The PDK used here is ASAP7 with modified .lib files: the timing, capacitance and power values were changed, while the .lef, .gds and wire RC files are unchanged. All results below are for the modified .lib, and differ from what the original PDK gives.

--- src/rtl/xm23_fetch_stage.sv ---
// xm23_fetch_stage: XM23 instruction fetch stage.
// Holds the PC and fetches 16-bit words over a req/ack memory port. It hands
// registered inst/inst_valid/inst_pc to decode and honours the pipeline stall
// and branch redirects from later stages.
// Optional feature macro: XM23_FETCH_BKPT_EN adds an address breakpoint that
// halts fetch before the matching address is requested.
module xm23_fetch_stage #(
  parameter int                 ADDR_W   = 16,
  parameter logic [ADDR_W-1:0]  RESET_PC = {ADDR_W{1'b0}}
) (
  input  logic              clk_in,
  input  logic              reset,
  input  logic              stall,
  input  logic              redirect_valid,
  input  logic [ADDR_W-1:0] redirect_pc,
  output logic              imem_req,
  output logic [ADDR_W-1:0] imem_addr,
  input  logic              imem_ack,
  input  logic [15:0]       imem_rdata,
  output logic [15:0]       inst,
  output logic              inst_valid,
  output logic [ADDR_W-1:0] inst_pc
`ifdef XM23_FETCH_BKPT_EN
  ,
  input  logic              bkpt_en,
  input  logic [ADDR_W-1:0] bkpt_addr,
  output logic              bkpt_hit
`endif
);

`ifdef XM23_FETCH_BKPT_EN
  typedef enum logic [2:0] {
    S_IDLE  = 3'd0,
    S_REQ   = 3'd1,
    S_HOLD  = 3'd2,
    S_DRAIN = 3'd3,
    S_HALT  = 3'd4
  } state_t;
`else
  typedef enum logic [2:0] {
    S_IDLE  = 3'd0,
    S_REQ   = 3'd1,
    S_HOLD  = 3'd2,
    S_DRAIN = 3'd3
  } state_t;
`endif

  localparam logic [ADDR_W-1:0] PC_STEP  = ADDR_W'(2);
  localparam logic [ADDR_W-1:0] ALIGN_MK = ~(ADDR_W'(1));

  state_t            state;
  logic [ADDR_W-1:0] pc;
  logic [ADDR_W-1:0] drain_pc;     // address of the request being drained
  logic [15:0]       skid_data;
  logic [ADDR_W-1:0] skid_pc;
  logic              skid_full;
  logic [ADDR_W-1:0] redir_pc;
  logic              stop_here;    // breakpoint matches before any request at PC
  logic              fetching;     // REQ state with a live request on the port

  assign redir_pc = redirect_pc & ALIGN_MK;

`ifdef XM23_FETCH_BKPT_EN
  logic issued;                    // a request at the current PC is already out
  assign stop_here = (state == S_REQ) && !issued && bkpt_en && (pc == bkpt_addr);
`else
  assign stop_here = 1'b0;
`endif

  assign fetching  = (state == S_REQ) && !stop_here;
  assign imem_req  = fetching || (state == S_DRAIN);
  assign imem_addr = (state == S_DRAIN) ? drain_pc : pc;

  // Fetch FSM, PC, skid buffer and registered outputs to decode.
  always_ff @(posedge clk_in or posedge reset) begin
    if (reset) begin
      state      <= S_IDLE;
      pc         <= RESET_PC & ALIGN_MK;
      drain_pc   <= {ADDR_W{1'b0}};
      skid_data  <= 16'h0000;
      skid_pc    <= {ADDR_W{1'b0}};
      skid_full  <= 1'b0;
      inst       <= 16'h0000;
      inst_valid <= 1'b0;
      inst_pc    <= {ADDR_W{1'b0}};
`ifdef XM23_FETCH_BKPT_EN
      issued     <= 1'b0;
      bkpt_hit   <= 1'b0;
`endif
    end else if (redirect_valid) begin
      inst_valid <= 1'b0;
      skid_full  <= 1'b0;
      pc         <= redir_pc;
`ifdef XM23_FETCH_BKPT_EN
      issued     <= 1'b0;
      bkpt_hit   <= 1'b0;
`endif
      case (state)
        S_REQ: begin
          // An unanswered request must still be completed at its old address.
          if (fetching && !imem_ack) begin
            state    <= S_DRAIN;
            drain_pc <= pc;
          end else begin
            state <= S_REQ;
          end
        end
        S_DRAIN: state <= imem_ack ? S_REQ : S_DRAIN;
        default: state <= S_REQ;
      endcase
    end else begin
      case (state)
        S_IDLE: begin
          state <= S_REQ;
          if (!stall) inst_valid <= 1'b0;
        end
        S_REQ: begin
          if (stop_here) begin
`ifdef XM23_FETCH_BKPT_EN
            state    <= S_HALT;
            bkpt_hit <= 1'b1;
`endif
            if (!stall) inst_valid <= 1'b0;
          end else if (imem_ack) begin
            if (!stall) begin
              inst       <= imem_rdata;
              inst_valid <= 1'b1;
              inst_pc    <= pc;
            end else begin
              skid_data <= imem_rdata;
              skid_pc   <= pc;
              skid_full <= 1'b1;
              state     <= S_HOLD;
            end
            pc <= pc + PC_STEP;
`ifdef XM23_FETCH_BKPT_EN
            issued <= 1'b0;
`endif
          end else begin
`ifdef XM23_FETCH_BKPT_EN
            issued <= 1'b1;
`endif
            if (!stall) inst_valid <= 1'b0;
          end
        end
        S_HOLD: begin
          if (!stall) begin
            inst       <= skid_data;
            inst_pc    <= skid_pc;
            inst_valid <= skid_full;
            skid_full  <= 1'b0;
            state      <= S_REQ;
          end
        end
        S_DRAIN: begin
          if (!stall) inst_valid <= 1'b0;
          if (imem_ack) state <= S_REQ;
        end
`ifdef XM23_FETCH_BKPT_EN
        S_HALT: begin
          if (!stall) inst_valid <= 1'b0;
          if (!bkpt_en) begin
            state    <= S_REQ;
            bkpt_hit <= 1'b0;
          end
        end
`endif
        default: state <= S_IDLE;
      endcase
    end
  end

endmodule

--- config.mk ---
export PLATFORM = asap7
export DESIGN_NAME = xm23_fetch_stage
export DESIGN_NICKNAME = d
export VERILOG_FILES = /design/src/rtl/xm23_fetch_stage.sv
export SDC_FILE = /design/constraint.sdc
export NUM_CORES = 1
export LEC_CHECK = 0
export ABC_CLOCK_PERIOD_IN_PS = 200
export BUFFER_PORTS_ARGS = -buffer_cell BUFx3_ASAP7_75t_R
export CAP_MARGIN = 20
export CELL_PAD_IN_SITES_DETAIL_PLACEMENT = 0
export CELL_PAD_IN_SITES_GLOBAL_PLACEMENT = 1
export CORE_ASPECT_RATIO = 1.4
export CORE_MARGIN = 1
export CORE_UTILIZATION = 42
export CORNER = TC
export DETAILED_ROUTE_END_ITERATION = 10
export PLACE_DENSITY_LB_ADDON = 0.08
export SYNTH_ARGS = -nofsm -noshare
export SYNTH_HDL_FRONTEND = slang
export SYNTH_SLANG_ARGS = --single-unit
export TC_NLDM_LIB_FILES = /design/modified/asap7sc7p5t_AO_RVT_TT_nldm_211120.lib /design/modified/asap7sc7p5t_INVBUF_RVT_TT_nldm_220122.lib /design/modified/asap7sc7p5t_OA_RVT_TT_nldm_211120.lib /design/modified/asap7sc7p5t_SIMPLE_RVT_TT_nldm_211120.lib /design/modified/asap7sc7p5t_SEQ_RVT_TT_nldm_220123.lib
--- constraint.sdc ---
# times in ps, capacitances in fF
create_clock -name clk_in -period 200 [get_ports clk_in]
set_input_delay 20 -clock clk_in [delete_from_list [all_inputs] [get_ports clk_in]]
set_output_delay 20 -clock clk_in [all_outputs]
set_load 1 [all_outputs]
--- asap7_excerpts/config.mk ---
# From asap7/config.mk (excerpt)
# A value set with ?= is a default, which the design's own settings replace.
export DONT_USE_CELLS          = *x1p*_ASAP7* *xp*_ASAP7*
export DONT_USE_CELLS          += SDF* ICG*
export IO_PLACER_H             ?= M4
export IO_PLACER_V             ?= M5
export MIN_ROUTING_LAYER       ?= M2
export MIN_CLK_ROUTING_LAYER   ?= M4
export MAX_ROUTING_LAYER       ?= M7
--- asap7_excerpts/tech.lef ---
# From asap7/lef/asap7_tech_1x_201209.lef (excerpt)
LAYER M1
  TYPE ROUTING ;
  DIRECTION VERTICAL ;
  PITCH 0.036 ;
  WIDTH 0.018 ;
END M1
LAYER M2
  TYPE ROUTING ;
  DIRECTION HORIZONTAL ;
  WIDTH 0.018 ;
  PITCH 0.045 0.036 ;
END M2
LAYER M3
  TYPE ROUTING ;
  DIRECTION VERTICAL ;
  PITCH 0.036 ;
  WIDTH 0.018 ;
END M3
LAYER M4
  TYPE ROUTING ;
  DIRECTION HORIZONTAL ;
  PITCH 0.048 ;
  WIDTH 0.024 ;
END M4
LAYER M5
  TYPE ROUTING ;
  DIRECTION VERTICAL ;
  PITCH 0.048 ;
  WIDTH 0.024 ;
END M5
LAYER M6
  TYPE ROUTING ;
  DIRECTION HORIZONTAL ;
  PITCH 0.064 ;
  WIDTH 0.032 ;
END M6
LAYER M7
  TYPE ROUTING ;
  DIRECTION VERTICAL ;
  PITCH 0.064 ;
  WIDTH 0.032 ;
  TYPE ROUTING ;
  DIRECTION VERTICAL ;
END M7
# From asap7/lef/asap7sc7p5t_28_R_1x_220121a.lef (excerpt)
SITE asap7sc7p5t
  CLASS CORE ;
  SIZE 0.054 BY 0.270 ;
END asap7sc7p5t
--- asap7_excerpts/setRC.tcl ---
# From asap7/setRC.tcl (excerpt)
# kohm/um and fF/um, for estimates until the routed wires are extracted.
set_layer_rc -layer M2 -resistance 4.62311E-02 -capacitance 1.84542E-01
set_layer_rc -layer M3 -resistance 3.63251E-02 -capacitance 1.53955E-01
set_layer_rc -layer M4 -resistance 2.03083E-02 -capacitance 1.89434E-01
set_layer_rc -layer M5 -resistance 1.93005E-02 -capacitance 1.71593E-01
set_layer_rc -layer M6 -resistance 1.18619E-02 -capacitance 1.76146E-01
set_layer_rc -layer M7 -resistance 1.25311E-02 -capacitance 1.47030E-01
set_wire_rc -signal -resistance 3.23151E-02 -capacitance 1.73323E-01
set_wire_rc -clock -resistance 5.13971E-02 -capacitance 1.44549E-01
--- asap7_excerpts/modified/cells.lib ---
/* modified .lib: these are not the original PDK's values */
/* Excerpt of the modified library that the flow read. Cells: for some kinds of gate, the type with
   the most instances after synthesis. It also covers part of the worst setup path after layout.
   Some of that path's arcs have their delay table, with only the index points near the path's slews
   and loads. Further tables are examples, with their first few index points only. All files have
   the units and conditions of the first. Everything else is left out. */
/* /design/modified/asap7sc7p5t_AO_RVT_TT_nldm_211120.lib (modified) */
library (asap7sc7p5t_AO_RVT_TT_nldm_211120) {
  delay_model : table_lookup;
  capacitive_load_unit (1,ff);
  leakage_power_unit : "1pW";
  time_unit : "1ps";
  voltage_unit : "1V";
  input_threshold_pct_fall : 50;
  input_threshold_pct_rise : 50;
  nom_voltage : 0.7;
  output_threshold_pct_fall : 50;
  output_threshold_pct_rise : 50;
  slew_lower_threshold_pct_fall : 10;
  slew_lower_threshold_pct_rise : 10;
  slew_upper_threshold_pct_fall : 90;
  slew_upper_threshold_pct_rise : 90;
  lu_table_template (delay_template_7x7_x1) {
    variable_1 : input_net_transition;
    variable_2 : total_output_net_capacitance;
  }
  cell (AO21x1_ASAP7_75t_R) {
    area : 0.08748;
    leakage_power () {
      value : 64.3065;
    }
    pin (Y) {
      direction : output;
      function : "(A1 * A2) + (B)";
    }
    pin (A1) {
      direction : input;
      capacitance : 0.550465;
      rise_capacitance : 0.550465;
      fall_capacitance : 0.542004;
    }
    pin (A2) {
      direction : input;
      capacitance : 0.56432;
      rise_capacitance : 0.56432;
      fall_capacitance : 0.563914;
    }
    pin (B) {
      direction : input;
      capacitance : 0.56503;
      rise_capacitance : 0.558865;
      fall_capacitance : 0.56503;
    }
  }
  cell (AO31x2_ASAP7_75t_R) {
    area : 0.23328;
    pin (Y) {
      direction : output;
      function : "(A1 * A2 * A3) + (B)";
      timing () {
        related_pin : "A3";
        timing_sense : positive_unate;
        timing_type : combinational;
        cell_fall (delay_template_7x7_x1) {
          index_1 ("5, 10, 20");
          index_2 ("1.44, 2.88");
          values ( \
            "25.1067, 28.9334", \
            "26.875, 30.6994", \
            "30.1552, 33.9687" \
          );
        }
      }
    }
    pin (A1) {
      direction : input;
      capacitance : 1.09648;
      rise_capacitance : 1.08453;
      fall_capacitance : 1.09648;
    }
    pin (A2) {
      direction : input;
      capacitance : 1.02063;
      rise_capacitance : 1.02063;
      fall_capacitance : 1.0187;
    }
    pin (A3) {
      direction : input;
      capacitance : 1.01044;
      rise_capacitance : 1.01044;
      fall_capacitance : 1.00763;
    }
    pin (B) {
      direction : input;
      capacitance : 0.902657;
      rise_capacitance : 0.902657;
      fall_capacitance : 0.901441;
    }
  }
}
/* /design/modified/asap7sc7p5t_INVBUF_RVT_TT_nldm_220122.lib (modified) */
library (asap7sc7p5t_INVBUF_RVT_TT_nldm_211120) {
  lu_table_template (delay_template_7x7_x1) {
    variable_1 : input_net_transition;
    variable_2 : total_output_net_capacitance;
  }
  power_lut_template (power_template_7x7_x1) {
    variable_1 : input_transition_time;
    variable_2 : total_output_net_capacitance;
  }
  cell (BUFx2_ASAP7_75t_R) {
    area : 0.0729;
    leakage_power () {
      value : 120.055;
    }
    pin (Y) {
      direction : output;
      function : "A";
      internal_power () {
        related_pin : "A";
        rise_power (power_template_7x7_x1) {
          index_1 ("5, 10");
          index_2 ("1.44, 2.88");
          values ( \
            "0.170317, 0.178462", \
            "0.166745, 0.174214" \
          );
        }
      }
    }
    pin (A) {
      direction : input;
      capacitance : 0.550307;
      rise_capacitance : 0.550307;
      fall_capacitance : 0.550257;
    }
  }
  cell (BUFx6f_ASAP7_75t_R) {
    area : 0.1458;
    pin (Y) {
      direction : output;
      function : "A";
      timing () {
        related_pin : "A";
        timing_sense : positive_unate;
        timing_type : combinational;
        cell_fall (delay_template_7x7_x1) {
          index_1 ("10, 20, 40");
          index_2 ("2.88, 5.76, 11.52");
          values ( \
            "12.0263, 13.5566, 16.1184", \
            "14.4571, 15.9657, 18.5278", \
            "18.5461, 20.1296, 22.7807" \
          );
        }
      }
    }
    pin (A) {
      direction : input;
      capacitance : 1.23896;
      rise_capacitance : 1.23774;
      fall_capacitance : 1.23896;
    }
  }
  cell (INVx1_ASAP7_75t_R) {
    area : 0.04374;
    leakage_power () {
      value : 35.2996;
    }
    pin (Y) {
      direction : output;
      function : "!A";
      timing () {
        related_pin : "A";
        timing_sense : negative_unate;
        timing_type : combinational;
        cell_rise (delay_template_7x7_x1) {
          index_1 ("5, 10");
          index_2 ("0.72, 1.44, 2.88");
          values ( \
            "5.45665, 7.77459, 12.3046", \
            "6.87249, 9.17656, 13.6772" \
          );
        }
      }
    }
    pin (A) {
      direction : input;
      capacitance : 0.526939;
      rise_capacitance : 0.526939;
      fall_capacitance : 0.5267;
    }
  }
}
/* /design/modified/asap7sc7p5t_OA_RVT_TT_nldm_211120.lib (modified) */
library (asap7sc7p5t_OA_RVT_TT_nldm_211120) {
  lu_table_template (delay_template_7x7_x1) {
    variable_1 : input_net_transition;
    variable_2 : total_output_net_capacitance;
  }
  power_lut_template (power_template_7x7_x1) {
    variable_1 : input_transition_time;
    variable_2 : total_output_net_capacitance;
  }
  cell (OA21x2_ASAP7_75t_R) {
    area : 0.10206;
    leakage_power () {
      value : 156.483;
    }
    pin (Y) {
      direction : output;
      function : "(A1 * B) + (A2 * B)";
      timing () {
        related_pin : "A1";
        timing_sense : positive_unate;
        timing_type : combinational;
        cell_rise (delay_template_7x7_x1) {
          index_1 ("5, 10");
          index_2 ("1.44, 2.88, 5.76");
          values ( \
            "17.8797, 21.0058, 26.4317", \
            "19.1689, 22.2929, 27.712" \
          );
        }
      }
      internal_power () {
        related_pin : "B";
        when : "(!A1 * A2)";
        rise_power (power_template_7x7_x1) {
          index_1 ("5, 10, 20");
          index_2 ("1.44, 2.88, 5.76");
          values ( \
            "0.147604, 0.154736, 0.161973", \
            "0.144457, 0.151375, 0.158796", \
            "0.140901, 0.144103, 0.152164" \
          );
        }
      }
    }
    pin (A1) {
      direction : input;
      capacitance : 0.388279;
      rise_capacitance : 0.383001;
      fall_capacitance : 0.388279;
    }
    pin (A2) {
      direction : input;
      capacitance : 0.409424;
      rise_capacitance : 0.408747;
      fall_capacitance : 0.409424;
    }
    pin (B) {
      direction : input;
      capacitance : 0.400858;
      rise_capacitance : 0.400858;
      fall_capacitance : 0.395578;
    }
  }
}
/* /design/modified/asap7sc7p5t_SIMPLE_RVT_TT_nldm_211120.lib (modified) */
library (asap7sc7p5t_SIMPLE_RVT_TT_nldm_211120) {
  lu_table_template (delay_template_7x7_x1) {
    variable_1 : input_net_transition;
    variable_2 : total_output_net_capacitance;
  }
  cell (AND2x2_ASAP7_75t_R) {
    area : 0.08748;
    leakage_power () {
      value : 95.863;
    }
    pin (Y) {
      direction : output;
      function : "(A * B)";
      timing () {
        related_pin : "A";
        timing_sense : positive_unate;
        timing_type : combinational;
        cell_rise (delay_template_7x7_x1) {
          index_1 ("5, 10, 20");
          index_2 ("1.44, 2.88, 5.76");
          values ( \
            "17.267, 20.451, 25.983", \
            "18.3433, 21.5178, 27.071", \
            "20.3947, 23.5637, 29.1027" \
          );
        }
      }
    }
    pin (A) {
      direction : input;
      capacitance : 0.439827;
      rise_capacitance : 0.439827;
      fall_capacitance : 0.427794;
    }
    pin (B) {
      direction : input;
      capacitance : 0.478953;
      rise_capacitance : 0.478683;
      fall_capacitance : 0.478953;
    }
  }
  cell (NAND2x1_ASAP7_75t_R) {
    area : 0.08748;
    leakage_power () {
      value : 44.7054;
    }
    pin (Y) {
      direction : output;
      function : "(!A) + (!B)";
      timing () {
        related_pin : "A";
        timing_sense : negative_unate;
        timing_type : combinational;
        cell_rise (delay_template_7x7_x1) {
          index_1 ("5, 10, 20");
          index_2 ("0.72, 1.44");
          values ( \
            "7.78283, 10.006", \
            "9.06937, 11.3655", \
            "11.813, 14.0659" \
          );
        }
      }
    }
    pin (A) {
      direction : input;
      capacitance : 0.712932;
      rise_capacitance : 0.712932;
      fall_capacitance : 0.686859;
    }
    pin (B) {
      direction : input;
      capacitance : 0.713038;
      rise_capacitance : 0.711967;
      fall_capacitance : 0.713038;
    }
  }
  cell (NOR2x1_ASAP7_75t_R) {
    area : 0.08748;
    leakage_power () {
      value : 61.5471;
    }
    pin (Y) {
      direction : output;
      function : "(!A * !B)";
      timing () {
        related_pin : "A";
        timing_sense : negative_unate;
        timing_type : combinational;
        cell_rise (delay_template_7x7_x1) {
          index_1 ("5, 10");
          index_2 ("0.72, 1.44, 2.88");
          values ( \
            "7.31197, 9.52236, 13.8769", \
            "8.49657, 10.7244, 15.1015" \
          );
        }
      }
    }
    pin (A) {
      direction : input;
      capacitance : 0.670911;
      rise_capacitance : 0.645708;
      fall_capacitance : 0.670911;
    }
    pin (B) {
      direction : input;
      capacitance : 0.681511;
      rise_capacitance : 0.681511;
      fall_capacitance : 0.679856;
    }
  }
  cell (OR3x1_ASAP7_75t_R) {
    area : 0.08748;
    leakage_power () {
      value : 87.92;
    }
    pin (Y) {
      direction : output;
      function : "(A) + (B) + (C)";
      timing () {
        related_pin : "C";
        timing_sense : positive_unate;
        timing_type : combinational;
        cell_fall (delay_template_7x7_x1) {
          index_1 ("5, 10");
          index_2 ("0.72, 1.44");
          values ( \
            "24.0461, 27.1207", \
            "25.0036, 28.0969" \
          );
        }
      }
    }
    pin (A) {
      direction : input;
      capacitance : 0.425886;
      rise_capacitance : 0.425886;
      fall_capacitance : 0.424377;
    }
    pin (B) {
      direction : input;
      capacitance : 0.398205;
      rise_capacitance : 0.390055;
      fall_capacitance : 0.398205;
    }
    pin (C) {
      direction : input;
      capacitance : 0.398411;
      rise_capacitance : 0.389501;
      fall_capacitance : 0.398411;
    }
  }
  cell (OR4x1_ASAP7_75t_R) {
    area : 0.10206;
    pin (Y) {
      direction : output;
      function : "(A) + (B) + (C) + (D)";
      timing () {
        related_pin : "B";
        timing_sense : positive_unate;
        timing_type : combinational;
        cell_fall (delay_template_7x7_x1) {
          index_1 ("10, 20");
          index_2 ("0.72, 1.44, 2.88");
          values ( \
            "30.4055, 33.9132, 39.585", \
            "32.2812, 35.7796, 41.4508" \
          );
        }
      }
    }
    pin (A) {
      direction : input;
      capacitance : 0.429246;
      rise_capacitance : 0.429246;
      fall_capacitance : 0.426599;
    }
    pin (B) {
      direction : input;
      capacitance : 0.397336;
      rise_capacitance : 0.389573;
      fall_capacitance : 0.397336;
    }
    pin (C) {
      direction : input;
      capacitance : 0.394399;
      rise_capacitance : 0.386661;
      fall_capacitance : 0.394399;
    }
    pin (D) {
      direction : input;
      capacitance : 0.408407;
      rise_capacitance : 0.39945;
      fall_capacitance : 0.408407;
    }
  }
  cell (OR5x1_ASAP7_75t_R) {
    area : 0.11664;
    pin (Y) {
      direction : output;
      function : "(A) + (B) + (C) + (D) + (E)";
      timing () {
        related_pin : "E";
        timing_sense : positive_unate;
        timing_type : combinational;
        cell_fall (delay_template_7x7_x1) {
          index_1 ("10, 20, 40, 80");
          index_2 ("0.72, 1.44");
          values ( \
            "40.0159, 43.9039", \
            "41.6367, 45.5292", \
            "44.415, 48.3193", \
            "48.5836, 52.5601" \
          );
        }
      }
    }
    pin (A) {
      direction : input;
      capacitance : 0.371996;
      rise_capacitance : 0.371996;
      fall_capacitance : 0.371014;
    }
    pin (B) {
      direction : input;
      capacitance : 0.33816;
      rise_capacitance : 0.329872;
      fall_capacitance : 0.33816;
    }
    pin (C) {
      direction : input;
      capacitance : 0.336964;
      rise_capacitance : 0.328439;
      fall_capacitance : 0.336964;
    }
    pin (D) {
      direction : input;
      capacitance : 0.337418;
      rise_capacitance : 0.32907;
      fall_capacitance : 0.337418;
    }
    pin (E) {
      direction : input;
      capacitance : 0.36428;
      rise_capacitance : 0.355326;
      fall_capacitance : 0.36428;
    }
  }
  cell (TIEHIx1_ASAP7_75t_R) {
    area : 0.04374;
    leakage_power () {
      value : 0.806686;
    }
    pin (H) {
      direction : output;
      function : "1";
    }
  }
  cell (XNOR2x2_ASAP7_75t_R) {
    area : 0.16038;
    leakage_power () {
      value : 219.979;
    }
    pin (Y) {
      direction : output;
      function : "(A * B) + (!A * !B)";
      timing () {
        related_pin : "A";
        timing_sense : positive_unate;
        timing_type : combinational;
        when : "B";
        cell_rise (delay_template_7x7_x1) {
          index_1 ("5, 10, 20");
          index_2 ("1.44, 2.88, 5.76");
          values ( \
            "22.1207, 25.8538, 32.2649", \
            "23.287, 27.0197, 33.432", \
            "25.5579, 29.2783, 35.6667" \
          );
        }
      }
    }
    pin (A) {
      direction : input;
      capacitance : 0.641952;
      rise_capacitance : 0.639139;
      fall_capacitance : 0.641952;
    }
    pin (B) {
      direction : input;
      capacitance : 0.62063;
      rise_capacitance : 0.62063;
      fall_capacitance : 0.551608;
    }
  }
}
/* /design/modified/asap7sc7p5t_SEQ_RVT_TT_nldm_220123.lib (modified) */
library (asap7sc7p5t_SEQ_RVT_TT_nldm_220123) {
  lu_table_template (delay_template_7x7) {
    variable_1 : input_net_transition;
    variable_2 : total_output_net_capacitance;
  }
  power_lut_template (passive_power_template_7x1) {
    variable_1 : input_transition_time;
  }
  cell (DFFASRHQNx1_ASAP7_75t_R) {
    area : 0.37908;
    leakage_power () {
      value : 141.392;
    }
    pin (QN) {
      direction : output;
      function : "IQN";
      timing () {
        related_pin : "CLK";
        timing_sense : non_unate;
        timing_type : rising_edge;
        cell_fall (delay_template_7x7) {
          index_1 ("10, 20");
          index_2 ("0.72, 1.44");
          values ( \
            "44.8431, 49.6821", \
            "47.6297, 52.47" \
          );
        }
      }
    }
    pin (CLK) {
      direction : input;
      capacitance : 0.305513;
      rise_capacitance : 0.305513;
      fall_capacitance : 0.304323;
      internal_power () {
        when : "(!D * !RESETN * !SETN * !QN)";
        rise_power (passive_power_template_7x1) {
          index_1 ("5, 10");
          values ( \
            "0.221622, 0.21921" \
          );
        }
      }
    }
    pin (D) {
      direction : input;
      capacitance : 0.370708;
      rise_capacitance : 0.370708;
      fall_capacitance : 0.368778;
    }
    pin (RESETN) {
      direction : input;
      capacitance : 0.488261;
      rise_capacitance : 0.488261;
      fall_capacitance : 0.486634;
    }
    pin (SETN) {
      direction : input;
      capacitance : 0.712437;
      rise_capacitance : 0.710978;
      fall_capacitance : 0.712437;
    }
    ff (IQN,IQNN) {
      clear : "!SETN";
      clocked_on : "CLK";
      next_state : "!D";
      preset : "!RESETN";
    }
  }
}
# results with the modified .lib
== Word level (Yosys, flattened, before mapping) ==
Cells that the tools add are included.

* Add/subtract/negate cells: 1
* Equality and inequality tests: 11
* Multiplexer cells: 32
* Bitwise gates (word level): 1
* Reductions and logical operators: 17

{| class="wikitable"
|+ Operators with widths
! cell !! number
|-
| $mux 16 || 10
|-
| $pmux 16 s2 || 2
|-
| $add 16x2->16 const B || 1
|-
| $mux 3 || 5
|-
| $ne 3x3->1 const B || 4
|-
| $pmux 3 s4 || 1
|-
| $reduce_and 4->1 || 3
|-
| $mux 1 || 9
|-
| $eq 3x2->1 const B || 2
|-
| $ne 2x2->1 const B || 3
|-
| $pmux 3 s2 || 1
|-
| $reduce_and 3->1 || 2
|-
| $reduce_bool 2->1 || 3
|-
| $reduce_and 5->1 || 1
|-
| $mux 2 || 2
|-
| $ne 4x4->1 const B || 1
|-
| $reduce_bool 4->1 || 1
|-
| $eq 3x1->1 const B || 1
|-
| $logic_not 3->1 || 1
|-
| $pmux 1 s3 || 1
|-
| $reduce_bool 3->1 || 1
|-
| $pmux 1 s2 || 1
|-
| $reduce_and 2->1 || 1
|-
| $reduce_or 2->1 || 1
|-
| 4 further kinds || 4
|}

* Register bits after elaboration: 101
* Bits of input ports: 37
* Output and inout bits: 50
* Logic and storage cells: 71

== Logic depth before layout (Yosys ltp) ==
* Depth after elaboration: 5
* Mapped depth: 7

== Worst setup path after synthesis ==
No wires, ideal clock.

* Path kind: register to register
* Start: register state[1]
* End: register drain_pc[10]
* Arrival: 195.6 ps
* Required time: 185.0 ps
* Setup slack: -10.6 ps
* Cell stages (with the launch flop): 8
* Path buffers: 3
* Cell sequence: DFFASRHQNx1 INVx1 BUFx2 OR4x1 BUFx2 NAND2x1 OA21x2 BUFx2

* Word-level cells in the longest chain between the ends: 3

{| class="wikitable"
|+ Ends and longest elaborated chain
! element !! line !! text
|-
| start: declaration || 51 || <nowiki>state_t state;</nowiki>
|-
| start signal: assignment || 108 || <nowiki>S_DRAIN: state <= imem_ack ? S_REQ : S_DRAIN;</nowiki>
|-
| $eq 3x1->1 * || 70, 98 ||
|-
| $logic_and 1x1->1 || 101 || <nowiki>if (fetching && !imem_ack) begin</nowiki>
|-
| $reduce_and 3->1 (no line) * || n/a ||
|-
| end signal: assignment || 79 || <nowiki>drain_pc <= {ADDR_W{1'b0}};</nowiki>
|-
| end signal: assignment || 103 || <nowiki>drain_pc <= pc;</nowiki>
|-
| end: declaration || 53 || <nowiki>logic [ADDR_W-1:0] drain_pc;</nowiki>
|}

Every way passes the cells marked *; elsewhere a longest branch is shown, timed or not.
A chain may end at the register's enable or synchronous reset.

== Final worst setup path ==
* Start: register pc[8]
* End: register pc[11]

* Word-level cells in the longest chain between the ends: 4

{| class="wikitable"
|+ Ends and longest elaborated chain
! element !! line !! text
|-
| start: declaration || 52 || <nowiki>logic [ADDR_W-1:0] pc;</nowiki>
|-
| start signal: assignment || 78 || <nowiki>pc <= RESET_PC & ALIGN_MK;</nowiki>
|-
| start signal: assignment || 93 || <nowiki>pc <= redir_pc;</nowiki>
|-
| start signal: assignment || 135 || <nowiki>pc <= pc + PC_STEP;</nowiki>
|-
| $add 16x2->16 || 135 ||
|-
| $mux 16 || 124 || <nowiki>end else if (imem_ack) begin</nowiki>
|-
| $mux 16 || 112 || <nowiki>case (state)</nowiki>
|-
| $mux 16 || 90 || <nowiki>end else if (redirect_valid) begin</nowiki>
|}

No other way between the ends. The select of a mux whose other input is x is not followed.

== Use of the excerpt's cells after synthesis ==
{| class="wikitable"
|+ Instances and area
! cell !! number !! area of all instances (µm²)
|-
| BUFx2 || 138 || 10.060
|-
| DFFASRHQNx1 || 96 || 36.392
|-
| OA21x2 || 92 || 9.390
|-
| INVx1 || 84 || 3.674
|-
| NAND2x1 || 65 || 5.686
|-
| AO21x1 || 45 || 3.937
|-
| OR3x1 || 43 || 3.762
|-
| AND2x2 || 15 || 1.312
|-
| XNOR2x2 || 7 || 1.123
|-
| OR4x1 || 7 || 0.714
|-
| AO31x2 || 5 || 1.166
|-
| OR5x1 || 4 || 0.467
|-
| BUFx6f || 1 || 0.146
|-
| NOR2x1 || 1 || 0.087
|-
| TIEHIx1 || 1 || 0.044
|-
| types not in the excerpt (10) || 50 || 6.809
|-
| total || 654 || 84.768
|}

== Cell delays on the worst setup path of the routed design ==
Extracted parasitics: loads include the wires, and delays are computed at the effective capacitance, not at the whole load.

* Path kind: register to register
* Launch clock arrival: 42.0 ps

{| class="wikitable"
|+ Arcs
! cell !! timing arc !! edges !! input wire delay (ps) !! input slew (ps) !! fanout !! load (fF) !! cell delay (ps) !! arrival at the output (ps)
|-
| DFFASRHQNx1 || CLK->QN || rise->fall || 0.0 || 14.7 || 2 || 1.08 || 48.5 || 90.5
|-
| OR5x1 || E->Y || fall->fall || 0.1 || 20.0 || 2 || 1.26 || 44.5 || 135.1
|-
| OR4x1 || B->Y || fall->fall || 0.2 || 17.4 || 2 || 1.95 || 37.2 || 172.5
|-
| BUFx6f || A->Y || fall->fall || 0.2 || 20.0 || 10 || 6.52 || 16.0 || 188.7
|-
| OR3x1 || C->Y || fall->fall || 0.3 || 8.8 || 1 || 1.35 || 27.4 || 216.4
|-
| AO31x2 || A3->Y || fall->fall || 0.2 || 14.1 || 1 || 0.41 || 25.5 || 242.1
|}

* Arrival: 242.1 ps
* Required time: 238.3 ps
* Setup slack: -3.8 ps

# results with the modified .lib
==> flow_metrics.py <==
metrics = {
    "worst_setup_path": {
        "cp_cell_sequence": "OR5x1, OR4x1, BUFx6f, OR3x1, AO31x2",
        "crit_required_ps": 238,
        "reg2regPathDepth": 5,
        "cp-end-kind": "register",
        "critPathSlowestCell": "DFFASRHQNx1",
        "cp-start-kind": "register",
        "critical_path_class": "register to register",
        "r2r_end": "pc[11]",
        "critPathMaxFanout": 10,
        "cp.arrival_ps": 242,
        "cp.buffers_inverters": 1,
        "max_stage_delay_ps": 49,
        "timing.rr.start": "pc[8]",
        "reg2reg_setup_slack_ps": -4,
        "path_delay_family": "simple AND/OR/NAND/NOR gates",
    },
    "placement": {
        "io_buffers": 83,
        "place_congestion": 0.535,
        "place_ws_ps": -4.29,
        "hpwl_mm": 1.23,
    },
    "global_route": {
        "grt.overflow.total": 0,
        "grtUsageTotal_pct": 8.58,
        "grt_max_degree": 66,
        "grt_pass1_vias": 5570,
        "grt_first_pass_wirelength_mm": 2.85,
    },
    "drt": {
        "wl_mm": 1.87,
        "routed_via_density": 6.44,
        "antenna_left": 0,
        "drtPass1Iterations": 4,
        "drt_iter0_drc": 135,
        "routedWlPerCell_um": 2.06,
        "dr_total_vias": 5869,
        "drc_errors": 0,
    },
    "finish": {
        "layout_common_cells": "BUFx3 (120), DFFASRHQNx1 (96), TIEHIx1 (96)",
        "antennaDiodeCount": 0,
        "nNetsFinal": 822,
        "drive_gt1_share_pct": 39.7,
        "area_growth_syn_to_layout_pct": 18.3,
        "final_common_cell": "BUFx3",
    },
    "synth": {
        "async_reset_ff_share_pct": 100,
        "syn_area_um2": 84.8,
        "yosysWarningCount": 1,
        "synth_cells": 654,
        "ys_ff_latch": 96,
        "synth_area_leaders": "DFFASRHQNx1 (43%), BUFx2 (12%), OA21x2 (11%)",
        "yosysTopAreaCellShare_pct": 42.9,
        "synth.avg_cell_area_um2": 0.130,
        "synth_top_cell_by_area": "DFFASRHQNx1",
        "synth.distinct_cells": 25,
        "synth_flop_cell": "DFFASRHQNx1",
        "ys_seq_area_share_pct": 42.9,
    },
    "clocking": {
        "clock_latency_ps": 42,
        "cts_sinks": 96,
        "path_clk_slew_ps": 15,
        "htreeDepth": 3,
        "cts_tree": "built",
        "cts_made_buffers": 9,
        "clock-root-buffer": "BUFx4",
        "max-clock-path-buffers": 2,
    },
    "sta": {
        "slew_violations": 0,
        "clock_skew_ps": 2.41,
        "rsz0062_at_grt": "yes",
        "finalHoldViolations": 0,
        "tightest_slew_ps": 87.7,
        "slew_headroom_pct": 72.6,
        "fin_crit_ps": 204,
        "fmax_mhz": 4910,
        "finalWorstSetupSlack_ps": -3.81,
        "setup_viol": 20,
        "fin_crit_sh_pct": 102,
    },
    "power": {
        "p_total_mw": 1.58,
        "vdd_drop_max_mv": 4.17,
        "p_leak_nw": 52.7,
        "powerDensity_nw_per_um2": 15800,
    },
    "floorplanning": {
        "num_rows": 61,
        "io_pins": 87,
        "die_area_um2": 263,
        "core_um2": 197,
        "die_x_um": 14.0,
        "fp.dieH_um": 18.8,
        "initial_core_util_pct": 43.1,
    },
    "run": {
        "cap_violations": 0,
    },
    "min_path": {
        "hp-class": "input pin to asynchronous set/reset pin",
    },
    "status": {
        "outcome": "finished with violations",
        "violations": "setup timing",
    },
}
## worst reg2reg max path, stage by stage (launching register included)
cell         delay [ps]
DFFASRHQNx1          49
OR5x1                45
OR4x1                37
BUFx6f               16
OR3x1                28
AO31x2               26
## logic make-up (layout without fill, tap and decap cells)
family	Yosys count	in the layout	synth area share [%]
other cells	2	98	0.103
simple gates	139	139	14.6
flops	96	96	42.9
compound gates	184	184	24.0
buf+inv	223	262	16.4
xor+xnor	10	10	1.94
## how the worst max path moves through the flow
stage,start,end,cells past startpoint
finish,pc[8],pc[11],5
detailed placement,pc[8],pc[11],5
floorplan,state[1],drain_pc[10],7
global placement,pc[8],pc[13],5
global route,state[1],imem_addr[8],7
CTS,pc[8],pc[11],5
## what timing repair did
item / in CTS / in global routing
pin swaps: 3 / 4
hold buffers: 18 / 0
setup buffers: 8 / 6
gates cloned: 3 / 4
endpoints found under the hold margin: 48 / 0
setup endpoints to repair: 20 / 60
gates resized for setup: 16 / 19
## routing by layer
| metal | track usage, % | wire length (µm) | up-vias |
|---|---|---|---|
| M1 | - | - | 2224 |
| M2 | 17.9 | 651 | 3279 |
| M3 | 19.5 | 1040 | 310 |
| M4 | 1.98 | 134 | 56 |
| M5 | 2.30 | 50 | 0 |
| M6 | 0 | 0 | 0 |
| M7 | 0 | 0 | - |
## metrics by stage
step | util [%] | setup TNS, ps | area (µm²) | hold slack (ps) | cells
2_1_floorplan | - | -1.96 | 89.1 | 25.9 | 750
3_3_place_gp | 47.9 | -11.5 | 94.1 | 39.3 | 857
3_5_place_dp | 47.9 | -17.8 | 94.1 | 39.9 | 857
4_1_cts | 50.2 | -48.4 | 98.6 | 2.35 | 901
5_1_grt | 51.0 | -183 | 100 | 0.480 | 911
6_report | 51.0 | -39.0 | 100 | 3.33 | 911
## sequential cells by signal, indices dropped and copies added, names as in the netlist
name        flops
skid_full       1
skid_data      16
state           2
inst           16
pc             15
drain_pc       15
inst_pc        15
skid_pc        15
inst_valid      1
## synth_stat cells (2+ instances only)
cell / number
AOI21x1: 2
AO221x1: 31
AO31x2: 5
OR3x1: 43
OAI21x1: 5
AO21x1: 45
OA21x2: 92
DFFASRHQNx1: 96
XNOR2x1: 3
BUFx2: 138
AND2x2: 15
INVx1: 84
XNOR2x2: 7
OR2x2: 4
NAND2x1: 65
OR4x1: 7
OR5x1: 4
## where the power goes
group          leakage (nW)  switching, mW  internal (mW)
Sequential             8.72         0.0731          0.611
Clock                  1.61          0.146          0.127
Combinational          42.4          0.269          0.358
## final cells by class
cell class	count	area (µm²)
Clock buffer	13	1.44
Clock inverter	2	0.0875
Fill cell	1054	96.3
Inverter	84	3.76
Multi-Input combinational cell	333	34.9
Sequential cell	96	36.4
Tap cell	122	3.56
Tie cell	98	4.29
Timing Repair Buffer	163	15.8
Power figures use the tool's default switching activity.
